## config.mk

```make
export PLATFORM = asap7
export DESIGN_NAME = status_reg_bank_sticky
export DESIGN_NICKNAME = d
export VERILOG_FILES = /design/src/rtl/status_reg_bank_sticky.sv
export SDC_FILE = /design/constraint.sdc
export NUM_CORES = 1
export LEC_CHECK = 0
export BUFFER_PORTS_ARGS = -buffer_cell BUFx3_ASAP7_75t_R
export CAP_MARGIN = 20
export CORE_MARGIN = 1
export CORE_UTILIZATION = 40
export CORNER = BC
export DETAILED_ROUTE_END_ITERATION = 8
export GPL_TIMING_DRIVEN = 0
export PLACE_DENSITY = 0.68
export SYNTH_ARGS = -nofsm -noshare
export SYNTH_HDL_FRONTEND = slang
export SYNTH_SLANG_ARGS = --single-unit
```

## constraint.sdc

```tcl
# times in ps, capacitances in fF
create_clock -name clk -period 410 [get_ports clk]
set_input_delay 82 -clock clk [delete_from_list [all_inputs] [get_ports clk]]
set_output_delay 82 -clock clk [all_outputs]
set_load 2 [all_outputs]
```

## src/rtl/status_reg_bank_sticky.sv

```systemverilog
// status_reg_bank_sticky: IPbus status bank with sticky W1C errors, saturating trigger counters and timestamp snapshot
module status_reg_bank_sticky #(
  parameter int N_CHAN = 5,
  parameter int CNT_W  = 24,
  parameter int ERR_W  = 16,
  parameter int TS_W   = 44,
  parameter int ADDR_W = 6
) (
  input  logic              clk,
  input  logic              reset_n,
  input  logic              ipb_strobe,
  input  logic              ipb_write,
  input  logic [ADDR_W-1:0] ipb_addr,
  input  logic [31:0]       ipb_wdata,
  output logic [31:0]       ipb_rdata,
  output logic              ipb_ack,
  input  logic [31:0]       live_status,
  input  logic [ERR_W-1:0]  error_in,
  input  logic [N_CHAN-1:0] chan_trig,
  input  logic [TS_W-1:0]   trig_timestamp,
  output logic              counters_frozen
);
  logic accept, wr, w_err, w_ctl, clr, frz_eff, freeze, unused_wdata;
  logic [ERR_W-1:0] sticky;
  logic [TS_W-33:0] ts_hi;
  logic [CNT_W-1:0] cnt [N_CHAN];
  logic [31:0] rd;
  assign accept = ipb_strobe & ~ipb_ack;
  assign wr = accept & ipb_write;
  assign w_err = wr && ipb_addr == ADDR_W'(1);
  assign w_ctl = wr && ipb_addr == ADDR_W'(5);
  assign clr = w_ctl & ipb_wdata[0];
  // a freeze write gates triggers on its own accept edge
  assign frz_eff = w_ctl ? ipb_wdata[1] : freeze;
  assign counters_frozen = freeze;
  assign unused_wdata = ^ipb_wdata;
  always_comb begin
    rd = 32'hBAD0_ADD0;
    case (ipb_addr)
      ADDR_W'(0): rd = live_status;
      ADDR_W'(1): rd = 32'(sticky);
      ADDR_W'(2): rd = 32'(error_in);
      ADDR_W'(3): rd = trig_timestamp[31:0];
      ADDR_W'(4): rd = 32'(ts_hi);
      ADDR_W'(5): rd = {30'd0, freeze, 1'b0};
      ADDR_W'(6), ADDR_W'(7): rd = '0;
      default: for (int i = 0; i < N_CHAN; i++) if (ipb_addr == ADDR_W'(8 + i)) rd = 32'(cnt[i]);
    endcase
  end
  always_ff @(posedge clk or negedge reset_n) begin
    if (!reset_n) begin
      ipb_ack   <= 1'b0;
      ipb_rdata <= '0;
      sticky    <= '0;
      freeze    <= 1'b0;
      ts_hi     <= '0;
    end else begin
      ipb_ack <= accept;
      if (accept) ipb_rdata <= rd;
      sticky <= (sticky & ~(w_err ? ipb_wdata[ERR_W-1:0] : '0)) | error_in;
      if (w_ctl) freeze <= ipb_wdata[1];
      if (accept && !ipb_write && ipb_addr == ADDR_W'(3)) ts_hi <= trig_timestamp[TS_W-1:32];
    end
  end
  always_ff @(posedge clk or negedge reset_n) begin
    if (!reset_n) begin
      for (int i = 0; i < N_CHAN; i++) cnt[i] <= '0;
    end else begin
      for (int i = 0; i < N_CHAN; i++)
        if (clr) cnt[i] <= '0;
        else if (chan_trig[i] && !frz_eff && cnt[i] != '1) cnt[i] <= cnt[i] + 1'b1;
    end
  end
endmodule

```

-- Word level (Yosys, flattened, before mapping)
Index checks and enable logic that the tools add are counted.
- logic and storage cells: 80
- register bits after elaboration: 182
- input bits: 139
- multiplexer cells: 18
- equality and inequality tests: 17
- add/subtract/negate cells: 5
- bitwise operators: 7
- reductions and logical operators: 23
- operators with widths (operator ; count):
    24-bit 2-to-1 mux ; 10
    32-bit one-hot mux with 7 select lines ; 1
    32-bit 2-to-1 mux ; 5
    24-bit by 1-bit adder with 24-bit output, second input constant ; 5
    24-bit inequality test, second input constant ; 5
    6-bit by 4-bit == test with 1-bit output, second input constant ; 5
    6-bit by 3-bit == test with 1-bit output, second input constant ; 4
    16-bit AND ; 1
    16-bit 2-to-1 mux ; 1
    16-bit inverter ; 1
    16-bit OR ; 1
    1-bit logical AND ; 14
    6-bit by 2-bit == test with 1-bit output, second input constant ; 2
    2-bit nonzero test ; 5
    6-bit by 1-bit == test with 1-bit output, second input constant ; 1
    6-bit logical NOT ; 1
    1-bit AND ; 3
    1-bit logical NOT ; 2
    2-bit OR reduction ; 1
    1-bit 2-to-1 mux ; 1
    1-bit inverter ; 1

-- Depth between registers and ports, before layout
Gate-level depths: netlist (run 1).
- depth after elaboration: 10
- depth in mapped cells: 11
- gate-level depth less buffers: 6

-- Least setup slack after synthesis (run 1)
Ideal clock, no wire load.
- path kind: input-to-reg
- start: input port ipb_addr[3]
- end: register cnt[119] in the netlist's numbering
- arrival: 297.3 ps
- stages: 10
- required time: 394.6 ps
- path slack: 97.3 ps
- buffers on the path: 4
- cell sequence: BUFx6f > OR3x1 > BUFx6f > OR5x1 > OR2x2 > BUFx6f > AO21x2 > BUFx6f > OR4x1 > AOI21x1
- longest elaborated chain between the ends: 7
- elaborated cells between the ends (all ways): 9
- ends and longest elaborated chain (what ; line ; source):
    start, declared ; 13 ; input logic [ADDR_W-1:0] ipb_addr,
    6-bit by 3-bit == test with 1-bit output * ; 31 ; assign w_ctl = wr && ipb_addr == ADDR_W'(5);
    1-bit logical AND * ; 31 ;
    1-bit 2-to-1 mux ; n/a ;
    1-bit logical NOT ; 71 ; else if (chan_trig[i] && !frz_eff && cnt[i] != '1) cnt[i] <= cnt[i] + 1'b1;
    1-bit logical AND (2 in series) ; 71 ;
    2-bit nonzero test (no line) ; n/a ;
    end signal, assigned by index ; 70 ; if (clr) cnt[i] <= '0;
    end, declared ; 26 ; logic [CNT_W-1:0] cnt [N_CHAN];
Mark *: on every way between the ends. The rest lies on a longest branch, timed or not.
A chain may end at the register's enable or synchronous reset.

-- Worst setup path after layout (run 1)
- start: register cnt[72] in the netlist's numbering
- end: register cnt[95] in the netlist's numbering
- longest elaborated chain between the ends: 3
- elaborated cells between the ends (all ways): 6
- ends and longest elaborated chain (what ; line):
    24-bit by 1-bit adder with 24-bit output or 24-bit inequality test (tied branches) ; 71
    24-bit 2-to-1 mux or 1-bit logical AND (tied branches) ; 71
    24-bit 2-to-1 mux or 2-bit nonzero test (tied branches) ; n/a
Parallel ways exist; a longest one is shown, timed or not. The select of a mux whose other input is x is not followed.

==> results of run 1 <==
-- registers in the layout, summed over array words and instances, names as in the netlist --
signal,flops
cnt,120
counters_frozen,1
ipb_ack,1
ipb_rdata,32
sticky,16
ts_hi,12
-- metal layers --
layer | up-vias | routed length (um) | global-route usage (%) | share of wire [%]
M7 | - | 0 | 0 | 0
M6 | 0 | 0 | 0 | 0
M5 | 2 | 118 | 2.74 | 2.4
M4 | 122 | 616 | 3.31 | 13
M3 | 1206 | 2400 | 23.6 | 49
M2 | 7847 | 1770 | 27.2 | 36
M1 | 4729 | - | - | -
-- power breakdown --
group / internal, uW / switching, uW
combinational: 228 / 238
sequential: 662 / 108
clock: 360 / 252
total: 1250 / 598
-- path summary, 6_finish.rpt --
check                                   start       endpoint  slack (ps)  cells after the start
max in group asynchronous             reset_n       ts_hi[8]         240                      3
max reg2reg                           cnt[72]        cnt[95]         109                      9
min in group asynchronous             reset_n        cnt[50]          31                      1
max                                   cnt[72]        cnt[95]         109                      9
min                        trig_timestamp[39]       ts_hi[7]          27                      2
min reg2reg                     ipb_rdata[29]  ipb_rdata[29]          38                      1
-- cell type report --
type	instances	share of cell area, %
Timing Repair Buffer	156	7.16
Multi-Input combinational cell	769	43.1
Inverter	114	2.53
Tap cell	150	2.22
Sequential cell	182	35.0
Clock inverter	4	0.170
Tie cell	182	4.03
Clock buffer	27	2.66
Buffer	79	3.15
-- metrics by stage --
| stage | power [uW] | setup slack [ps] | util (%) |
|---|---|---|---|
| after global placement | 1240 | 79.6 | 46.5 |
| after CTS | 1850 | 111 | 48.0 |
| after floorplan | 1100 | 97.3 | - |
| after global routing | 1890 | 104 | 48.0 |
| final | 1850 | 109 | 48.0 |
| after detailed placement | 1240 | 79.0 | 46.6 |
-- cell usage in the layout, fill, tap and decap left out, types with 17 or more instances in the layout --
cell type and n:
DFFASRHQNx1 182, TIEHIx1 182, BUFx3 157, INVx1 114
BUFx2 70, AO21x1 67, OR3x1 64, OA21x2 56
AOI21x1 55, OA211x2 53, AND3x1 51, OR4x1 45
NAND2x1 42, NOR2x1 40, OR2x2 37, AND2x2 36
OAI21x1 36, AOI22x1 23, AO221x1 21, OAI22x1 20
OR5x1 17
-- kinds of logic after synthesis --
group	count (synthesis)	share of synthesized area (%)
AO/OA/AOI/OAI	401	30.2
AND/OR/NAND/NOR	362	20.7
buffers and inverters	193	6.78
flip-flops	182	41.7
XOR/XNOR	6	0.582
other	1	0.0265
==> impl_metrics.env, run 1 <==
export IMPL_netlist_area_leader_share_pct=41.7
export IMPL_powerDensity_nw_per_um2=9360
export IMPL_fin_cells=1663
export IMPL_cts_sinks=182
export IMPL_grt_use_total_pct=11.6
export IMPL_cts_setup_buffers=0
export IMPL_ant_nets=0
export IMPL_yosysSeqAreaShare_pct=41.7
export IMPL_timing_final_crit_period_ps=301
export IMPL_syn_area_um2=165
export IMPL_regArea_um2=69.0
export IMPL_synth_cell_types=39
export IMPL_synth_area_per_cell_um2=0.144
export IMPL_dp_hpwl_mm=3.81
export IMPL_multiInputGateArea_um2=85.1
export IMPL_grt_ovfl_total=0
export IMPL_diodes=0
export IMPL_ctsHoldBuffers=0
export IMPL_clk_latency_ps=68
export IMPL_num_io_pins=173
export IMPL_ys_top_cells_by_count="DFFASRHQNx1 (182), INVx1 (114), BUFx2 (69)"
export IMPL_holdWs_ps=27.0
export IMPL_drv_cap=0
export IMPL_tightest_slew_ps=166
export IMPL_nets=1640
export IMPL_crit_chain="OR4x1 -> BUFx2 -> OR4x1 -> BUFx2 -> OR5x1 -> AO21x1 -> BUFx2 -> OR5x1 -> OAI21x1"
export IMPL_cts_max_path_buffers=2
export IMPL_cts_tree="done"
export IMPL_ys_warn_count=1
export IMPL_post_drt_wl_per_cell_um=2.95
export IMPL_clk_pin_slew_ps=15
export IMPL_rows=75
export IMPL_slowest_stage="DFFASRHQNx1"
export IMPL_hold_viol_final=0
export IMPL_finalSetupViolations=0
export IMPL_die_area_um2=499
export IMPL_ys_ff_latch=182
export IMPL_drc=0
export IMPL_critPathCaptureType="flip-flop"
export IMPL_wl_mm=4.91
export IMPL_die_w_um=22.3
export IMPL_post_route_period_util_pct=73.4
export IMPL_synth_area_leaders="DFFASRHQNx1 (42%), AOI21x1 (3.9%), OA211x2 (3.7%), AO21x1 (3.5%), OA21x2 (3.5%)"
export IMPL_stdcell_area_um2=197
export IMPL_gp_congestion=0.666
export IMPL_grt_max_degree=71
export IMPL_path_common_cell="BUFx2"
export IMPL_cp_max_fo=10
export IMPL_port_buffers=154
export IMPL_netlist_instances=1145
export IMPL_drv_slew=0
export IMPL_leakage_uw=0.111
export IMPL_start_util_pct=40.2
export IMPL_core_area_um2=411
export IMPL_first_pass_iters=4
export IMPL_nFillCells=2081
export IMPL_htreeDepth=4
export IMPL_required_ps=459
export IMPL_max_slew_margin_pct=48.2
export IMPL_cts_resized=0
export IMPL_rsz0062_at_grt="false"
export IMPL_cts_buffers=17
export IMPL_fp_dieH_um=22.3
export IMPL_grt_pass1_vias=11500
export IMPL_ys_flop_type="DFFASRHQNx1"
export IMPL_post_dp_cell_area_um2=192
export IMPL_placed_cells=1632
export IMPL_cp_slowest_stage_delay_ps=59
export IMPL_status="complete, no violations"
export IMPL_yosysTopAreaCell="DFFASRHQNx1"
export IMPL_skew_ps=6.91
export IMPL_clock_root_buffer="BUFx4"
export IMPL_grt_first_pass_wirelength_mm=7.08
export IMPL_worstSetupPathType="flip-flop to flip-flop"
export IMPL_worstSetupStartpointType="flip-flop"
export IMPL_cpLargestDelayFamily="simple AND/OR/NAND/NOR gates"
export IMPL_drive_above_1_share_pct=32.8
export IMPL_synth_most_common_cell="DFFASRHQNx1"
export IMPL_drt_iter0_drc=333
export IMPL_cp_buffers_inverters=3
export IMPL_arrival_ps=350
export IMPL_vdd_ir_drop_max_mv=3.34
export IMPL_vias_per_cell=8.36
export IMPL_tns_ps=0
export IMPL_synth_async_reset_ratio_pct=100
export IMPL_fmax_mhz=3320
export IMPL_vias=13900
export IMPL_area_delta_synth_final_pct=19.4
export IMPL_holdCritPathClass="input pin to flip-flop"
No activity file was read; power rests on OpenSTA's default activity.
==> run 2: changes to the inputs <==
Settings changed: ABC_AREA set to 1, PLACE_DENSITY 0.68 to 0.69.
Clock period 410 ps to 250 ps, I/O delays scaled along.
==> run 2 against run 1 <==
Net effect:
- register-to-register slack lost 100 ps
- global-route usage shrank 0.88 points
- combinational power grew to 2.9 times the previous value
- synthesized area grew 28%
- total power grew 110%
- routed wire length grew 11%
- count of clock-buffer cells in the layout shrank 9
- critical endpoint is now cnt[84]
==> impl_metrics.env, run 2 <==
export IMPL_status="complete, no violations"
export IMPL_yosysTopAreaCell="DFFASRHQNx1"
export IMPL_synth_area_leaders="DFFASRHQNx1 (33%), NOR2x1 (12%), OAI21x1 (11%), NAND2x1 (11%), INVx1 (4.7%)"
export IMPL_highest_layer="M5"
export IMPL_post_route_period_util_pct=97.2
export IMPL_cpLargestDelayFamily="buffers and inverters"
export IMPL_grt_pass1_vias=14700
export IMPL_grt_max_degree=69
export IMPL_clock_root_buffer="BUFx8"
export IMPL_largest_reg_flops=120
export IMPL_power_uw=3800
export IMPL_leakage_uw=0.148
export IMPL_stdcell_area_um2=255
export IMPL_num_io_pins=173
export IMPL_ys_top_cells_by_count="NOR2x1 (282), NAND2x1 (263), INVx1 (229)"
export IMPL_synth_cell_types=40
export IMPL_grt_ovfl_total=0
export IMPL_cp_slowest_stage_delay_ps=49
export IMPL_fmax_mhz=4110
export IMPL_cts_tree="done"
export IMPL_ant_nets=0
export IMPL_worstSetupPathType="flip-flop to flip-flop"
export IMPL_vdd_ir_drop_max_mv=5.47
export IMPL_required_ps=296
export IMPL_final_cell_mix="NOR2x1 (280), NAND2x1 (261), INVx1 (227), BUFx3 (218), OAI21x1 (201)"
export IMPL_top_regs="cnt: 120 flops, ipb_rdata: 32 flops, sticky: 16 flops"
export IMPL_htreeDepth=4
export IMPL_skew_ps=5.47
export IMPL_vias_per_cell=6.99
export IMPL_post_dp_cell_area_um2=239
export IMPL_grt_use_total_pct=10.7
export IMPL_post_place_ws_ps=-29.4
export IMPL_fp_dieH_um=25.0
export IMPL_grt_first_pass_wirelength_mm=8.14
export IMPL_max_slew_margin_pct=51.0
export IMPL_m2_length_mm=1.98
export IMPL_start_util_pct=40.7
export IMPL_gp_congestion=0.599
export IMPL_synth_most_common_cell="NOR2x1"
export IMPL_ys_flop_type="DFFASRHQNx1"
export IMPL_die_area_um2=626
export IMPL_rows=84
export IMPL_powerDensity_nw_per_um2=14900
export IMPL_core_area_um2=521
export IMPL_hold_viol_final=0
export IMPL_arrival_ps=290
export IMPL_clk_latency_ps=65
export IMPL_cts_buffers=17
export IMPL_final_common_cell="NOR2x1"
export IMPL_worstSetupStartpointType="flip-flop"
export IMPL_yosysSeqAreaShare_pct=32.6
export IMPL_cts_max_path_buffers=2
export IMPL_largest_register="cnt"
export IMPL_cp_buffers_inverters=5
export IMPL_netlist_instances=1698
export IMPL_drive_above_1_share_pct=24.8
export IMPL_drv_cap=0
export IMPL_route_m4_wl_um=631
export IMPL_finalSetupViolations=0
export IMPL_ys_ff_latch=182
export IMPL_diodes=0
export IMPL_nets=2279
export IMPL_area_delta_synth_final_pct=20.3
export IMPL_ys_warn_count=1
export IMPL_cts_sinks=182
export IMPL_synth_area_per_cell_um2=0.125
export IMPL_drc=0
export IMPL_clk_pin_slew_ps=12
export IMPL_timing_final_crit_period_ps=243
export IMPL_port_buffers=154
export IMPL_crit_chain="AND3x1 -> BUFx4f -> AND3x1 -> BUFx3 -> INVx2 -> BUFx4f -> BUFx6f -> AND3x1 -> NAND2x2 -> OAI21x1"
export IMPL_cp_max_fo=10
export IMPL_vias=16200
export IMPL_drv_slew=0
export IMPL_post_drt_wl_per_cell_um=2.35
export IMPL_tightest_slew_ps=157
export IMPL_wl_m3_mm=2.72
export IMPL_path_common_cell="AND3x1"
export IMPL_first_pass_iters=3
export IMPL_post_route_util_pct=49.0
export IMPL_netlist_area_leader_share_pct=32.6
export IMPL_critPathCaptureType="flip-flop"
export IMPL_die_w_um=25.0
export IMPL_synth_async_reset_ratio_pct=100
export IMPL_wl_mm=5.47
export IMPL_holdCritPathClass="input pin to async pin"
export IMPL_dp_hpwl_mm=4.34
export IMPL_drt_iter0_drc=236
export IMPL_syn_area_um2=212
export IMPL_slowest_stage="DFFASRHQNx1"
export IMPL_setup_slack_ps=6.90
==> run 2: area by class of cell <==
class / count / area, um^2
buffer: 82 / 7.84
timing repair buffer: 242 / 21.4
clock buffer: 18 / 5.48
tie: 182 / 7.96
fill: 2721 / 266
inverter: 240 / 10.9
sequential: 182 / 69.0
tap: 168 / 4.90
multi-input combinational: 1193 / 125
clock inverter: 14 / 2.60
==> run 2: kinds of logic (layout without fill, tap and decap cells) <==
kind of cell	Yosys count	after routing	synth area share, %
compound gates	385	385	20.9
xor+xnor	57	57	4.31
buf+inv	322	596	8.58
flops	182	182	32.6
other cells	1	182	0.0206
simple gates	751	751	33.6
==> run 2: through the flow <==
step	instances	setup TNS [ps]	hold WS, ps
3_5_place_dp	2204	-2623	38.5
2_1_floorplan	1879	0	33.1
4_1_cts	2288	0	2.42
5_1_grt	2321	0	3.15
6_report	2321	0	4.79
3_3_place_gp	2201	-2437	38.2
==> run 2: worst paths after layout <==
check / start / endpoint / slack, ps / depth (start not counted)
max: ipb_ack / cnt[84] / 7 / 10
min: reset_n / cnt[42] / 5 / 2
max reg2reg: ipb_ack / cnt[84] / 7 / 10
min reg2reg: sticky[15] / sticky[15] / 39 / 1
max in group asynchronous: reset_n / sticky[9] / 142 / 3
min in group clk: ipb_wdata[8] / sticky[8] / 8 / 3
==> run 2: power breakdown <==
part	leakage (uW)	total (uW)	internal (uW)	switching [uW]
Combinational	0.121	1360	628	727
Clock	0.00681	1240	681	555
Sequential	0.0204	1210	1050	164
==> run 2: metal layers <==
layer / track usage (%) / vias up
M1: - / 6090
M2: 24.3 / 9018
M3: 21.7 / 1004
M4: 3.84 / 115
M5: 2.54 / 0
M6: 0 / 0
M7: 0 / -
==> run 2: worst register-to-register path, delay by kind of cell (launching register included) <==
family | cells | stage delay, ps
buffers and inverters | 5 | 101
AO/OA/AOI/OAI | 1 | 6
AND/OR/NAND/NOR | 4 | 70
flip-flops | 1 | 49
==> run 2: what timing repair did <==
action | CTS | global route
resized for setup | 4 | 22
endpoints found under the setup margin | 99 | 104
hold buffers | 35 | 0
setup buffers | 17 | 33
hold endpoints to repair | 33 | 0
pin swaps | 5 | 8
==> run 3: changes to the inputs <==
Settings changed: ABC_AREA 1 to unset, PLACE_DENSITY 0.69 to 0.7.
==> run 3 against run 2 <==
Net effect:
- the run now ends with setup timing unresolved
- clock skew rose by 0.52 ps
- total power fell by 17%
- non-clock buffer count rose by 40
- maximum frequency fell by 3.0%
- register-to-register slack got worse by 8 ps
- setup slack got worse by 7.6 ps
- hold slack got worse by 2.0 ps
- combinational power fell by 27%
- routed wire length fell by 6.8%
- critical path depth fell by 2
- highest routed layer is now M6
==> impl_metrics.env, run 3 (synthesis results as in run 1) <==
export IMPL_vias_per_cell=8.08
export IMPL_placed_cells=1632
export IMPL_largest_register="cnt"
export IMPL_cts_max_path_buffers=2
export IMPL_setup_slack_ps=-0.665
export IMPL_fmax_mhz=3990
export IMPL_clk_latency_ps=67
export IMPL_slowest_stage="OR5x2"
export IMPL_worstSetupPathType="flip-flop to flip-flop"
export IMPL_holdWs_ps=2.78
export IMPL_wl_mm=5.09
export IMPL_status="complete, but fails checks"
export IMPL_grt_ovfl_total=0
export IMPL_powerDensity_nw_per_um2=14900
export IMPL_nFillCells=2057
export IMPL_violations="setup timing"
export IMPL_num_io_pins=173
export IMPL_grt_pass1_vias=12300
export IMPL_rows=75
export IMPL_wl_m3_mm=2.54
export IMPL_nets=1769
export IMPL_cp_slowest_stage_delay_ps=47
export IMPL_cts_sinks=182
export IMPL_tightest_slew_ps=168
export IMPL_clock_root_buffer="BUFx4"
export IMPL_m2_length_mm=1.77
export IMPL_worstSetupStartpointType="flip-flop"
export IMPL_port_buffers=154
export IMPL_clk_pin_slew_ps=15
export IMPL_net_switching_power_uw=1110
export IMPL_seqPwrFrac_pct=38.3
export IMPL_combPwrFrac_pct=31.6
export IMPL_critPathCaptureType="flip-flop"
export IMPL_vias=14500
export IMPL_dp_hpwl_mm=3.79
export IMPL_diodes=0
export IMPL_die_area_um2=499
export IMPL_post_route_period_util_pct=100
export IMPL_die_w_um=22.3
export IMPL_leakage_uw=0.124
export IMPL_first_pass_iters=4
export IMPL_start_util_pct=40.2
export IMPL_hold_viol_final=0
export IMPL_p_sw_share_pct=35.4
export IMPL_crit_chain="NAND3x1 -> OR5x2 -> OR2x2 -> BUFx6f -> AO21x2 -> BUFx6f -> OR4x1 -> AOI21x1"
export IMPL_intPower_uw=2020
export IMPL_post_route_util_pct=51.1
export IMPL_required_ps=299
export IMPL_drv_slew=0
export IMPL_clkPwrFrac_pct=30.0
export IMPL_largest_reg_flops=120
export IMPL_htreeDepth=4
export IMPL_fin_cells=1793
export IMPL_max_slew_margin_pct=47.4
export IMPL_timing_final_crit_period_ps=251
export IMPL_route_m4_wl_um=706
export IMPL_grt_max_degree=75
export IMPL_skew_ps=6.00
export IMPL_drc=0
export IMPL_rsz0062_at_grt="true"
export IMPL_power_uw=3140
export IMPL_drive_above_1_share_pct=38.6
export IMPL_core_area_um2=411
export IMPL_gp_congestion=0.606
export IMPL_finalSetupViolations=1
export IMPL_cts_tree="done"
export IMPL_ant_nets=0
export IMPL_final_common_cell="BUFx3"
export IMPL_top_regs="cnt: 120 flops, ipb_rdata: 32 flops, sticky: 16 flops"
export IMPL_area_delta_synth_final_pct=27.2
export IMPL_post_drt_wl_per_cell_um=2.84
export IMPL_arrival_ps=300
export IMPL_holdCritPathClass="input pin to flip-flop"
export IMPL_drv_cap=0
export IMPL_cts_buffers=17
export IMPL_grt_use_total_pct=11.9
export IMPL_final_cell_mix="BUFx3 (233), DFFASRHQNx1 (182), TIEHIx1 (182), INVx1 (114), BUFx2 (111)"
export IMPL_cp_max_fo=10
export IMPL_fp_dieH_um=22.3
export IMPL_drt_iter0_drc=346
export IMPL_path_common_cell="BUFx6f"
export IMPL_grt_first_pass_wirelength_mm=7.36
export IMPL_vdd_ir_drop_max_mv=5.04
-- run 3: changes by cell type in the layout (fill, tap and decap cells not counted), moves of 32 or more --
cell     change
NAND2x1    -220
NOR2x1     -241
OR3x1       +52
OA21x2      +32
BUFx2       +32
XOR2x2      -51
OAI21x1    -165
INVx1      -113
OA211x2     +52
NAND2x2     -34
OR2x2       +35
OR4x1       +35
-- run 3: cell type report --
cell class              instances  area [um^2]  area share, %
clock buffers                  18         3.54           1.68
repair buffers                289         25.1           11.9
flip-flops and latches        182         69.0           32.8
clock inverters                14         3.16           1.50
multi-input cells             769         85.4           40.6
inverters                     114         4.99           2.37
tie cells                     182         7.96           3.79
well taps                     150         4.37           2.08
plain buffers                  75         6.75           3.21
-- run 3: routing by layer --
layer | global-route usage [%] | vias to the layer above | share of wire (%)
M2 | 28.3 | 8130 | 35
M1 | - | 4987 | -
M6 | 0 | 0 | 0.059
M7 | 0 | - | 0
M5 | 1.93 | 2 | 1.5
M4 | 3.38 | 99 | 14
M3 | 24.5 | 1264 | 50
-- run 3: per-stage QoR --
| step | worst slack (ps) | TNS [ps] | area, um^2 |
|---|---|---|---|
| floorplan | -21.3 | -775 | 174 |
| global placement | -45.6 | -4254 | 192 |
| detailed placement | -47.6 | -4331 | 192 |
| CTS | -4.50 | -4.50 | 206 |
| global route | -2.60 | -11.4 | 210 |
| finish | -0.665 | -0.665 | 210 |
-- run 3: path summary, 6_finish.rpt --
check | startpoint | endpoint | slack (ps) | cells past startpoint
worst min-delay path | ipb_wdata[2] | sticky[2] | 3 | 3
worst max register to register | ipb_ack | cnt[12] | -0.7 | 8
max in group asynchronous | reset_n | cnt[9] | 144 | 3
worst min register to register | ipb_rdata[9] | ipb_rdata[9] | 39 | 1
min in group asynchronous | reset_n | cnt[65] | 3 | 2
worst max-delay path | ipb_ack | cnt[12] | -0.7 | 8
-- run 3: power groups by stage --
stage | logic (uW) | registers [uW] | clock network [uW]
finish | 992 | 1200 | 942
detailed placement | 758 | 1290 | 0
global placement | 746 | 1290 | 0
floorplan | 565 | 1250 | 0
CTS | 923 | 1210 | 946
global route | 1020 | 1210 | 979
-- run 3: worst max-delay path, delay by kind of cell, from the launching register on --
kind,cells,cell delay [ps]
and+or+nand+nor,4,110
DFF,1,47
AOI/OAI and AO/OA,2,37
buffers and inverters,2,36
-- run 3: timing repair --
action                                 in CTS  in global routing
setup buffers                              33                 42
setup endpoints to repair                  67                 34
gates cloned                                0                  4
hold buffers                               50                  4
pin swaps                                   8                 19
gates resized for setup                    11                  8
endpoints found under the hold margin      64                  4
